--- config.mk ---
export PLATFORM = ihp-sg13g2
export DESIGN_NAME = seg7_scan_driver
export DESIGN_NICKNAME = d
export VERILOG_FILES = /design/src/rtl/seg7_scan_driver.sv
export SDC_FILE = /design/constraint.sdc
export NUM_CORES = 1
export LEC_CHECK = 0
export ABC_AREA = 1
export ABC_CLOCK_PERIOD_IN_PS = 2440
export BUFFER_PORTS_ARGS = -buffer_cell sg13g2_buf_2
export CORE_ASPECT_RATIO = 1.5
export CORE_MARGIN = 20
export CORE_UTILIZATION = 40
export CTS_BUF_LIST = sg13g2_buf_8
export DETAILED_ROUTE_END_ITERATION = 8
export PLACE_DENSITY_LB_ADDON = 0.2
export SYNTH_ARGS = -nofsm -noshare
export SYNTH_HDL_FRONTEND = slang
export SYNTH_SLANG_ARGS = --single-unit
--- constraint.sdc ---
create_clock -name clk -period 2.44 [get_ports clk]
set_clock_uncertainty 0.2 [all_clocks]
set_input_delay 0.732 -clock clk [delete_from_list [all_inputs] [get_ports clk]]
set_output_delay 0.732 -clock clk [all_outputs]
set_load 0.1 [all_outputs]
--- src/rtl/seg7_scan_driver.sv ---
// -----------------------------------------------------------------------------
// seg7_scan_driver
//
// Time-multiplexed driver for a 4-digit common-anode seven-segment display.
// A 16-bit word (four hex nibbles) plus per-digit blank and decimal-point
// masks is accepted through a valid/ready handshake into a pending buffer.
// The pending buffer is copied to the shadow registers only at a frame
// boundary, so a digit never changes part-way through a scan. All display
// outputs are registered and active-low.
//
// Parameters
//   SCAN_DIV   clock cycles each digit stays selected (>= 2)
//   DEAD       leading cycles of every dwell with all anodes off (< SCAN_DIV)
//
// Ports
//   clk         system clock, rising edge
//   rst_n       asynchronous active-low reset
//   disp_data   four hex digits, digit3 = [15:12] ... digit0 = [3:0]
//   blank_mask  bit i = 1 blanks digit i (sampled with disp_data)
//   dp_mask     bit i = 1 lights the decimal point of digit i
//   disp_valid  load request
//   disp_ready  pending buffer empty
//   an          anode enables, active-low, bit i = digit i
//   seg         segments {dp,g,f,e,d,c,b,a}, active-low
//   frame_tick  one-cycle pulse at the start of each frame
// -----------------------------------------------------------------------------
module seg7_scan_driver #(
    parameter int SCAN_DIV = 50000,
    parameter int DEAD     = 16
) (
    input  logic        clk,
    input  logic        rst_n,
    input  logic [15:0] disp_data,
    input  logic [3:0]  blank_mask,
    input  logic [3:0]  dp_mask,
    input  logic        disp_valid,
    output logic        disp_ready,
    output logic [3:0]  an,
    output logic [7:0]  seg,
    output logic        frame_tick
);

    localparam int                DIV_W    = (SCAN_DIV > 2) ? $clog2(SCAN_DIV) : 1;
    localparam logic [DIV_W-1:0]  DIV_LAST = DIV_W'(SCAN_DIV - 1);
    localparam logic [DIV_W-1:0]  DEAD_C   = DIV_W'(DEAD);

    // Active-low hex decode in {g,f,e,d,c,b,a} order.
    function automatic logic [6:0] hex_to_seg(input logic [3:0] nib);
        case (nib)
            4'h0:    return 7'h40;
            4'h1:    return 7'h79;
            4'h2:    return 7'h24;
            4'h3:    return 7'h30;
            4'h4:    return 7'h19;
            4'h5:    return 7'h12;
            4'h6:    return 7'h02;
            4'h7:    return 7'h78;
            4'h8:    return 7'h00;
            4'h9:    return 7'h10;
            4'hA:    return 7'h08;
            4'hB:    return 7'h03;
            4'hC:    return 7'h46;
            4'hD:    return 7'h21;
            4'hE:    return 7'h06;
            default: return 7'h0E;
        endcase
    endfunction

    // Scan counters
    logic [DIV_W-1:0] div_q, div_d;
    logic [1:0]       idx_q, idx_d;

    // Pending buffer
    logic             pend_full_q, pend_full_d;
    logic [15:0]      pend_data_q, pend_data_d;
    logic [3:0]       pend_blank_q, pend_blank_d;
    logic [3:0]       pend_dp_q, pend_dp_d;

    // Shadow registers (display source)
    logic [15:0]      sh_data_q, sh_data_d;
    logic [3:0]       sh_blank_q, sh_blank_d;
    logic [3:0]       sh_dp_q, sh_dp_d;

    // Registered outputs
    logic [3:0]       an_q, an_d;
    logic [7:0]       seg_q, seg_d;
    logic             frame_tick_q, frame_tick_d;

    logic             dwell_end;
    logic             boundary;
    logic             xfer;
    logic [3:0]       nibble;
    logic             digit_blank;

    always_comb begin
        dwell_end = (div_q == DIV_LAST);
        boundary  = dwell_end && (idx_q == 2'd3);
        // Ready is purely registered state, so xfer never loops back to ready.
        xfer      = disp_valid && !pend_full_q;

        div_d = dwell_end ? '0 : div_q + 1'b1;
        idx_d = dwell_end ? idx_q + 2'd1 : idx_q;

        pend_full_d  = pend_full_q;
        pend_data_d  = pend_data_q;
        pend_blank_d = pend_blank_q;
        pend_dp_d    = pend_dp_q;
        sh_data_d    = sh_data_q;
        sh_blank_d   = sh_blank_q;
        sh_dp_d      = sh_dp_q;

        // A commit needs pend_full already set, which means xfer is blocked in
        // the same cycle; a capture on an empty-buffer boundary therefore waits
        // for the next boundary.
        if (boundary && pend_full_q) begin
            sh_data_d   = pend_data_q;
            sh_blank_d  = pend_blank_q;
            sh_dp_d     = pend_dp_q;
            pend_full_d = 1'b0;
        end else if (xfer) begin
            pend_data_d  = disp_data;
            pend_blank_d = blank_mask;
            pend_dp_d    = dp_mask;
            pend_full_d  = 1'b1;
        end

        nibble      = sh_data_q[{idx_q, 2'b00} +: 4];
        digit_blank = sh_blank_q[idx_q];

        if (digit_blank || (div_q < DEAD_C)) begin
            an_d = 4'b1111;
        end else begin
            an_d = ~(4'b0001 << idx_q);
        end

        if (digit_blank) begin
            seg_d = 8'hFF;
        end else begin
            seg_d = {~sh_dp_q[idx_q], hex_to_seg(nibble)};
        end

        frame_tick_d = boundary;
    end

    always_ff @(posedge clk or negedge rst_n) begin
        if (!rst_n) begin
            div_q        <= '0;
            idx_q        <= 2'd0;
            pend_full_q  <= 1'b0;
            pend_data_q  <= 16'h0000;
            pend_blank_q <= 4'b0000;
            pend_dp_q    <= 4'b0000;
            sh_data_q    <= 16'h0000;
            sh_blank_q   <= 4'b1111;
            sh_dp_q      <= 4'b0000;
            an_q         <= 4'b1111;
            seg_q        <= 8'hFF;
            frame_tick_q <= 1'b0;
        end else begin
            div_q        <= div_d;
            idx_q        <= idx_d;
            pend_full_q  <= pend_full_d;
            pend_data_q  <= pend_data_d;
            pend_blank_q <= pend_blank_d;
            pend_dp_q    <= pend_dp_d;
            sh_data_q    <= sh_data_d;
            sh_blank_q   <= sh_blank_d;
            sh_dp_q      <= sh_dp_d;
            an_q         <= an_d;
            seg_q        <= seg_d;
            frame_tick_q <= frame_tick_d;
        end
    end

    assign disp_ready = ~pend_full_q;
    assign an         = an_q;
    assign seg        = seg_q;
    assign frame_tick = frame_tick_q;

endmodule

==> metrics.yaml, run 1 <==
cts_made_buffers: 17
clkLatencyLatePin_ns: 0.23
cellPowerDensity_nw_per_um2: 441
hold_violations: 0
hold_path_depth: 1
seq_area_frac_synth: 0.628
cts_resized: 0
ant_nets: 0
drv_slew: 0
layout-drive-gt1-share: 0.152
p_leak_nw: 520
htree_levels: 4
dr.pass1.iters: 4
num_io_pins: 41
ys_ff_latch: 80
start_util: 0.416
violations: "fanout limit"
min_from: "div_q[1]$_DFF_PN0_"
yosysWarnings: 1
n_antenna_cell: 0
cpMaxStageDelayCell: "nand3_1"
grt.total_usage: 0.0522
hp-class: "register to register"
worst-path-max-fanout: 5
hold_buffers: 0
ys_types: 21
place.gp.congestion: 0.502
finalCritPeriodShare: 0.738
place.detailed.hpwl_um: 7560
instances_no_fill: 440
clkTransAtPathRegs_ns: 0.03
outcome: "finished with violations"
r2r-end: "div_q[15]$_DFF_PN0_"
postSynthCellCount: 362
crit_type: "register to register"
relSlewSlack: 0.878
drv_fanout: 1
nWellTaps: 0
overflow: 0
final_cell_mix: "80 x dfrbpq_1, 66 x inv_1, 45 x buf_2"
grt_max_degree: 17
ff2ff_setup_slack_ns: 0.64
grt-busiest-layer: "Metal2"
end_kind: "register"
setup_violations: 0
cpMostUsedCell: "nand3_1"
antenna_found_initial: 0
use_metal3: 0.0780
fp.dieW_um: 142
worstMarginPinSlew_ns: 0.306
fin_setup_tns_ns: 0
slowest_delay_ns: 0.22
use_metal4: 0
fin_crit_ns: 1.80
routed_via_density: 5.52
finalNetCount: 469
areaGrowthSynthToFinish_pct: 14.9
grt_pass1_wl_um: 15700
die_h_um: 193
worstPathRequired_ns: 2.35
drt_iter0_drc: 81
worstPathCellList: "nand2_2 -> nor3_2 -> nand3_1 -> nor3_2 -> nand3_1 -> nor3_2 -> nand3_1 -> nand3_1 -> nand2_1"
critPathArrivalTime_ns: 1.71
fmax_ghz: 0.555
final_common_cell: "dfrbpq_1"
synthesis.nets: 389
avgSynthCellArea_um2: 17.2
start_kind: "register"
root_buffer: "buf_8"
grt_pass1_vias: 2512
coreArea_um2: 15000
finalWorstSetupSlack_ns: 0.638
irDropWorstVdd_v: 0.00265
r2r-start: "div_q[0]$_DFF_PN0_"
cts_tree: "done"
dieArea_um2: 27400
rsz0062_at_grt: "no"
worst_r2r_path_depth: 9
wl_per_cell_um: 21.4
synth.cell_area_um2: 6240
vias: 2429
drc_errors: 0
hold_end: "div_q[1]$_DFF_PN0_"
gr-usage-metal2: 0.138
routed_wl_um: 9430
num_rows: 39
total_power_w: 0.00316
clock_sinks: 80
drv_cap: 0
cts_buffer_depth: 2
post-cts-setup-buffers: 0
placedCellCount: 423
port_buffers: 40
place_ws_ns: 0.642
## synth_stat cells, drive strengths merged
library cell | n | area (µm²)
a22oi | 6 | 65.1
and2 | 4 | 36.3
and3 | 1 | 12.7
o21ai | 33 | 299
nor2 | 41 | 298
nand4 | 1 | 10.9
nor4 | 1 | 10.9
xnor2 | 4 | 58.1
nand3 | 10 | 90.7
nand2 | 45 | 330
nor2b | 4 | 36.3
a221oi | 1 | 14.5
xor2 | 3 | 43.5
dfrbpq | 80 | 3920
buf | 10 | 72.6
mux2 | 10 | 181
inv | 66 | 359
a21oi | 23 | 209
nor3 | 19 | 194
## sequential cells by signal, indices dropped and copies added (netlist names)
name	flops
pend_dp_q	4
seg	8
pend_data_q	16
an	4
sh_data_q	16
idx_q	2
frame_tick	1
div_q	16
pend_full_q	1
pend_blank_q	4
sh_blank_q	4
sh_dp_q	4
## worst max path at each step
stage,start,end,slack (ns),cells past startpoint
after floorplan,disp_valid,pend_blank_q[0]$_DFFE_PN0P_,0.84,4
after global placement,div_q[0]$_DFF_PN0_,div_q[15]$_DFF_PN0_,0.70,9
after detailed placement,div_q[0]$_DFF_PN0_,div_q[15]$_DFF_PN0_,0.64,9
after CTS,div_q[0]$_DFF_PN0_,div_q[15]$_DFF_PN0_,0.63,9
after global routing,div_q[0]$_DFF_PN0_,div_q[15]$_DFF_PN0_,0.40,9
final,div_q[0]$_DFF_PN0_,div_q[15]$_DFF_PN0_,0.64,9
## metrics by stage
| stage | hold WS (ns) | utilization | instance area (µm²) |
|---|---|---|---|
| floorplan | 0.0576 | - | 6240 |
| CTS | 0.0832 | 0.478 | 7170 |
| detailed placement | 0.0736 | 0.452 | 6770 |
| global placement | 0.0696 | 0.452 | 6770 |
| global route | 0.0933 | 0.478 | 7170 |
| finish | 0.0768 | 0.478 | 7170 |
## final cells by class
| cell class | count | area, µm² |
|---|---|---|
| clock buffer | 17 | 401 |
| fill | 894 | 7830 |
| inverter | 66 | 359 |
| multi-input combinational | 206 | 1890 |
| sequential | 80 | 3920 |
| timing repair buffer | 71 | 604 |
## routing by layer
layer,wire (µm),share of wire
Metal2,5490,0.58
Metal4,127,0.013
Metal3,3810,0.40
Metal5,7,0.00074
## worst max-delay path, delay by kind of cell, from the launching register on
kind	cells	cell delay [ns]
simple gates	9	1.26
flops	1	0.21
## cell families (layout without fill, tap and decap cells)
group                     after synthesis  in the layout  synth area share
AOI/OAI and AO/OA                      63             63            0.0942
DFF                                    80             80             0.628
and+or+nand+nor                       126            126             0.163
muxes                                  10             10            0.0291
xor gates and xnor gates                7              7            0.0163
buffers and inverters                  76            154            0.0692
## where the power goes
| group | internal [W] | total [W] | switching, W |
|---|---|---|---|
| clock | 0.000506 | 0.000827 | 0.000321 |
| combinational | 0.000104 | 0.000263 | 0.000159 |
| sequential | 0.00203 | 0.00207 | 0.0000457 |
Note: power is estimated with default switching activity, not from simulation.
==> run 2, diff against run 1 <==
--- a/config.mk
+++ b/config.mk
@@ -5,8 +5,8 @@
 export SDC_FILE = /design/constraint.sdc
 export NUM_CORES = 1
 export LEC_CHECK = 0
-export ABC_AREA = 1
-export ABC_CLOCK_PERIOD_IN_PS = 2440
+export ABC_AREA = 0
+export ABC_CLOCK_PERIOD_IN_PS = 1700
 export BUFFER_PORTS_ARGS = -buffer_cell sg13g2_buf_2
 export CORE_ASPECT_RATIO = 1.5
 export CORE_MARGIN = 20
==> constraint.sdc (replaced) <==
create_clock -name clk -period 1.7 [get_ports clk]
set_clock_uncertainty 0.2 [all_clocks]
set_input_delay 0.51 -clock clk [delete_from_list [all_inputs] [get_ports clk]]
set_output_delay 0.51 -clock clk [all_outputs]
set_load 0.1 [all_outputs]
==> run 2 against run 1 <==
Against the previous run:
- the run still ends with fanout limit unresolved
- total power increased by 21%
- hold slack better by 0.018 ns
- area after synthesis grew 1.2%
- utilization fell by 0.59 points
- combinational power decreased by 72%
- non-clock buffer count grew 1
- critical endpoint is now sh_data_q[1]$_DFFE_PN0P_
- largest cell class unchanged
- highest routed layer is now Metal4
==> metrics.yaml, run 2 <==
avgSynthCellArea_um2: 23.5  # +36%
htree_levels: 4  # unchanged
synthesis.nets: 296  # -24%
post-synth-top-area-fraction: 0.620  # -0.00759
p_leak_nw: 551  # +5.9%
ant_nets: 0  # unchanged
ys_types: 28  # +33%
grt_pass1_vias: 2219  # -12%
outcome: "finished with violations"
fin_util: 0.472  # -0.00593
cts_buffer_depth: 2  # unchanged
synth-compound-area-share: 0.0296  # -0.0646
irDropWorstVdd_v: 0.00312  # +18%
layout-drive-gt1-share: 0.223  # +0.0712
fin_crit_ns: 1.53  # -0.269 ns
cts_made_buffers: 17  # unchanged
dieArea_um2: 27700  # +0.92%
drc_errors: 0  # unchanged
nWellTaps: 0  # unchanged
post-cts-setup-buffers: 0  # unchanged
fp.dieW_um: 143  # +0.44%
vias: 2055  # -15%
seq_area_frac_synth: 0.620  # -0.00759
critPathArrivalTime_ns: 1.44  # -0.27 ns
final_common_cell: "dfrbpq_1"
yosysWarnings: 1  # unchanged
drv_fanout: 1  # unchanged
worst-path-max-fanout: 8  # +3
worst_r2r_path_depth: 6  # -3
cellPowerDensity_nw_per_um2: 522  # +18%
muxShareOfSynthArea: 0.170  # +0.141
clkLatencyLatePin_ns: 0.23  # about the same
fmax_ghz: 0.653  # +18%
synth-simple-area-share: 0.0988  # -0.0646
total_power_w: 0.00381  # +21%
routed_via_density: 5.89  # +6.7%
place.gp.congestion: 0.494  # -1.8%
root_buffer: "buf_8"
placedCellCount: 332  # -22%
switching_share: 0.128  # -0.0376
grt_max_degree: 17  # unchanged
worstPathRequired_ns: 1.61  # -0.74 ns
cts_tree: "done"
num_io_pins: 41  # unchanged
yosys-top-cells-count: "80 x dfrbpq_1, 41 x mux2_1, 27 x inv_1"
rsz0062_at_grt: "no"
synth_comb_area_leader: "multiplexers"
dr.pass1.iters: 4  # unchanged
num_rows: 40  # +2.6%
violations: "fanout limit"
ys.flop_type: "dfrbpq_1"
areaGrowthSynthToFinish_pct: 15.6
postSynthCellCount: 269  # -26%
hold_buffers: 0  # unchanged
drv_slew: 0  # unchanged
antenna_found_initial: 0  # unchanged
cts_resized: 0  # unchanged
die_h_um: 194  # +0.48%
drv_cap: 0  # unchanged
port_buffers: 40  # unchanged
grt.total_usage: 0.0485  # -0.00369
p_int_w: 0.00332  # +26%
power_frac_seq: 0.673  # +0.018
ys_ff_latch: 80  # unchanged
coreArea_um2: 15500  # +3.0%
finalNetCount: 378  # -19%
finalWorstSetupSlack_ns: 0.167  # -0.471 ns
hold_violations: 0  # unchanged
synth_xor_area_frac: 0.0391  # +0.0228
place_ws_ns: 0.169  # -0.472 ns
grt_pass1_wl_um: 14300  # -8.6%
synth.cell_area_um2: 6320  # +1.2%
hold_path_depth: 1  # unchanged
relSlewSlack: 0.861  # -0.0171
place.detailed.hpwl_um: 7000  # -7.3%
finalCritPeriodShare: 0.901  # +0.163
final_cell_mix: "80 x dfrbpq_1, 46 x buf_2, 41 x mux2_1"
yosys-top-cells-area: "dfrbpq_1 62%, mux2_1 12%, mux4_1 3.6%"
synth_area_leader_cell: "dfrbpq_1"
start_util: 0.409  # -0.00738
n_antenna_cell: 0  # unchanged
clock_sinks: 80  # unchanged
end_kind: "register"
clkTransAtPathRegs_ns: 0.03  # about the same
instances_no_fill: 349  # -21%
hp-class: "register to register"
crit_type: "register to register"
fin_setup_tns_ns: 0  # unchanged
overflow: 0  # unchanged
switching_power_w: 0.000490  # -6.8%
drt_iter0_drc: 95  # +17%
combPwrFrac: 0.019  # -0.064
routed_wl_um: 9060  # -4.0%
setup_violations: 0  # unchanged
clock_power_share: 0.308  # +0.046
wl_per_cell_um: 26.0  # +21%
reg_top3: "div_q (16), pend_data_q (16), sh_data_q (16)"
start_kind: "register"
yosysMostFrequentCell: "dfrbpq_1"
worstMarginPinSlew_ns: 0.349  # +0.0428 ns
## run 2: cells by family (layout without fill, tap and decap cells)
kind of cell,count (synthesis),in the layout
AOI/OAI and AO/OA,17,17
muxes,52,52
buffers and inverters,36,116
DFF,80,80
xor gates and xnor gates,17,17
and+or+nand+nor,67,67
## run 2: metal layers
metal,wire [µm],GRT usage
Metal5,0,0
Metal4,48,0
Metal3,3910,0.0787
Metal2,5100,0.120
## run 2: layout make-up
class,instances,area [µm²]
fillers,888,8160
flip-flops and latches,80,3920
multi-input cells,153,2130
repair buffers,72,704
clock buffers,17,401
inverters,27,147
## run 2: power groups by stage
stage | registers, W | clock network [W] | logic [W]
after CTS | 0.00257 | 0.00121 | 0.0000744
after detailed placement | 0.00259 | 0 | 0.0000742
after global placement | 0.00259 | 0 | 0.0000737
final | 0.00257 | 0.00117 | 0.0000727
after global routing | 0.00257 | 0.00127 | 0.0000799
after floorplan | 0.00259 | 0 | 0.0000154
## run 2: worst paths after layout
kind	start	end	slack, ns
setup / recovery	div_q[0]$_DFF_PN0_	sh_data_q[1]$_DFFE_PN0P_	0.17
hold / removal	div_q[13]$_DFF_PN0_	div_q[13]$_DFF_PN0_	0.1
setup reg to reg	div_q[0]$_DFF_PN0_	sh_data_q[1]$_DFFE_PN0P_	0.17
hold reg to reg	div_q[13]$_DFF_PN0_	div_q[13]$_DFF_PN0_	0.1
max in group asynchronous	rst_n	pend_dp_q[0]$_DFFE_PN0P_	0.59
min in group asynchronous	rst_n	idx_q[1]$_DFFE_PN0P_	0.43
## run 2: worst max-delay path, stage by stage, from the launching register on
cell and delay, ns:
dfrbpq_1 0.24, and4_2 0.22, nand4_1 0.14, nor4_2 0.15, buf_8 0.13, buf_2 0.14
mux2_2 0.20
## run 2: stage by stage
stage	hold WS (ns)	area, µm²
floorplan	0.0691	6320
detailed placement	0.0879	6900
CTS	0.0976	7300
global route	0.110	7300
finish	0.0951	7300
global placement	0.0846	6900
==> run 3, diff against run 2 <==
==> constraint.sdc (replaced) <==
create_clock -name clk -period 1.7 [get_ports clk]
set_clock_uncertainty 0.2 [all_clocks]
set_input_delay 0.255 -clock clk [delete_from_list [all_inputs] [get_ports clk]]
set_output_delay 0.255 -clock clk [all_outputs]
set_load 0.1 [all_outputs]
==> run 3 against run 2 <==
Against the previous run:
- the run still ends with fanout limit unresolved
- clock power barely moved
- utilization increased by 0.50 points
- sequential cell count unchanged
- register-to-register slack is essentially flat
- routed wire length increased by 2.3%
- cell area up 1.1%
- critical path depth is the same
- first-iteration DRC count fell by 33%
- maximum frequency shrank 0.36%
- critical path type unchanged
- largest cell class unchanged
- highest routed layer unchanged
==> metrics.yaml, run 3 (synthesis gave the netlist of run 2 again) <==
fin_crit_ns: 1.54  # +0.00558 ns
hold_violations: 0  # unchanged
cp-startpoint: "div_q[1]$_DFF_PN0_"
nWellTaps: 0  # unchanged
drv_fanout: 1  # unchanged
place.detailed.hpwl_um: 7080  # +1.1%
relSlewSlack: 0.870  # +0.00952
hold_end: "pend_data_q[3]$_DFFE_PN0P_"
cts_made_buffers: 17  # unchanged
wl_per_cell_um: 26.0  # about the same
total_power_w: 0.00383  # +0.38%
final_common_cell: "dfrbpq_1"
dieArea_um2: 27700  # unchanged
end_kind: "register"
htree_levels: 4  # unchanged
critPathArrivalTime_ns: 1.44  # about the same
ff_latch_area_um2: 3920  # unchanged
place.gp.congestion: 0.495  # +0.28%
port_buffers: 40  # unchanged
worstMarginPinSlew_ns: 0.325  # -0.0239 ns
r2r-end: "sh_data_q[4]$_DFFE_PN0P_"
worstPathRequired_ns: 1.61  # about the same
setup_violations: 0  # unchanged
cpMaxStageDelayCell: "and4_2"
slowest_delay_ns: 0.23  # about the same
grt.total_usage: 0.0501  # +0.00152
cts_resized: 0  # unchanged
clkTransAtPathRegs_ns: 0.03  # about the same
holdWs_ns: 0.0186  # -0.0766 ns
reg_top3: "div_q (16), pend_data_q (16), sh_data_q (16)"
coreArea_um2: 15500  # unchanged
start_kind: "register"
fin_setup_tns_ns: 0  # unchanged
worstPathCellList: "and4_2 -> nand4_1 -> nor4_2 -> buf_8 -> buf_1 -> mux2_2"
ff2ff_setup_slack_ns: 0.16  # about the same
drc_errors: 0  # unchanged
layout-drive-gt1-share: 0.199  # -0.0246
ant_nets: 0  # unchanged
finish.instance_area_um2: 7380  # +1.1%
r2r-start: "div_q[1]$_DFF_PN0_"
dr.pass1.iters: 4  # unchanged
fp.dieW_um: 143  # unchanged
clock_sinks: 80  # unchanged
rsz0062_at_grt: "no"
crit_type: "register to register"
num_io_pins: 41  # unchanged
outcome: "finished with violations"
fin_util: 0.477  # +0.00505
n_antenna_cell: 0  # unchanged
violations: "fanout limit"
antenna_found_initial: 0  # unchanged
drv_cap: 0  # unchanged
hold_path_depth: 2  # +1
areaGrowthSynthToFinish_pct: 16.8
nFillCells: 878  # -1.1%
start_util: 0.409  # unchanged
final_cell_mix: "80 x dfrbpq_1, 43 x buf_2, 41 x mux2_1"
irDropWorstVdd_v: 0.00588  # +88%
cts_tree: "done"
worst-path-max-fanout: 8  # unchanged
overflow: 0  # unchanged
routed_wl_um: 9270  # +2.3%
routed_via_density: 5.99  # +1.7%
crit_buf_inv: 2  # unchanged
multi_input_area_um2: 2130  # unchanged
finalNetCount: 386  # +2.1%
dpl_cell_area_um2: 6800  # -1.5%
drv_slew: 0  # unchanged
p_leak_nw: 547  # -0.76%
finalCritPeriodShare: 0.905  # +0.00328
worst_r2r_path_depth: 6  # unchanged
clkLatencyLatePin_ns: 0.22  # about the same
vias: 2138  # +4.0%
post-cts-setup-buffers: 0  # unchanged
num_rows: 40  # unchanged
hp-class: "primary input to register"
grt_pass1_vias: 2264  # +2.0%
root_buffer: "buf_8"
cpLargestDelayFamily: "simple AND/OR/NAND/NOR gates"
die_h_um: 194  # unchanged
drt_iter0_drc: 64  # -33%
grt_max_degree: 17  # unchanged
grt_pass1_wl_um: 14700  # +2.7%
cellPowerDensity_nw_per_um2: 519  # -0.68%
fmax_ghz: 0.650  # -0.36%
cts_buffer_depth: 2  # unchanged
min_from: "disp_data[3]"
## run 3: changes by cell type in the layout (fill, tap and decap cells not counted)
| cell | before | now |
|---|---|---|
| buf_1 | 20 | 24 |
| buf_2 | 46 | 43 |
| dlygate4sd3_1 | 0 | 11 |
| buf_8 | 23 | 18 |
| buf_4 | 0 | 1 |
## run 3: where the power goes
group | internal (W) | switching (W)
logic | 0.0000453 | 0.0000368
clock network | 0.000726 | 0.000451
registers | 0.00256 | 0.00000900
## run 3: layer usage
metal | up-vias | routed length (µm) | global-route usage
Metal2 | 930 | 5160 | 0.127
Metal1 | 1194 | - | -
Metal4 | 0 | 84 | 0
Metal5 | - | 0 | 0
Metal3 | 14 | 4020 | 0.0789
## run 3: what timing repair did
action	CTS	global route
endpoints found under the hold margin	5	6
hold buffers	5	6
endpoints found under the setup margin	0	0
## run 3: final cells by class
type / instances / area share
Timing Repair Buffer: 80 / 0.106
Multi-Input combinational cell: 153 / 0.289
Sequential cell: 80 / 0.531
Clock buffer: 17 / 0.0543
Inverter: 27 / 0.0199
## run 3: through the flow
| stage | setup slack [ns] | instances |
|---|---|---|
| after floorplan | 0.154 | 269 |
| after global placement | 0.178 | 329 |
| after detailed placement | 0.162 | 329 |
| after CTS | 0.139 | 351 |
| after global routing | 0.0834 | 357 |
| final | 0.162 | 357 |
## run 3: worst register-to-register path: stages (launching register included)
cell      delay, ns
dfrbpq_1       0.22
and4_2         0.23
nand4_1        0.14
nor4_2         0.15
buf_8          0.13
buf_1          0.14
mux2_2         0.20
## run 3: worst max-delay path by stage
stage                                           end  slack [ns]  depth (start not counted)
after global placement     sh_data_q[4]$_DFFE_PN0P_        0.18                          6
after global routing       sh_data_q[4]$_DFFE_PN0P_        0.08                          6
final                      sh_data_q[4]$_DFFE_PN0P_        0.16                          6
after floorplan           sh_data_q[10]$_DFFE_PN0P_        0.15                          5
after detailed placement   sh_data_q[4]$_DFFE_PN0P_        0.16                          6
after CTS                  sh_data_q[4]$_DFFE_PN0P_        0.14                          6
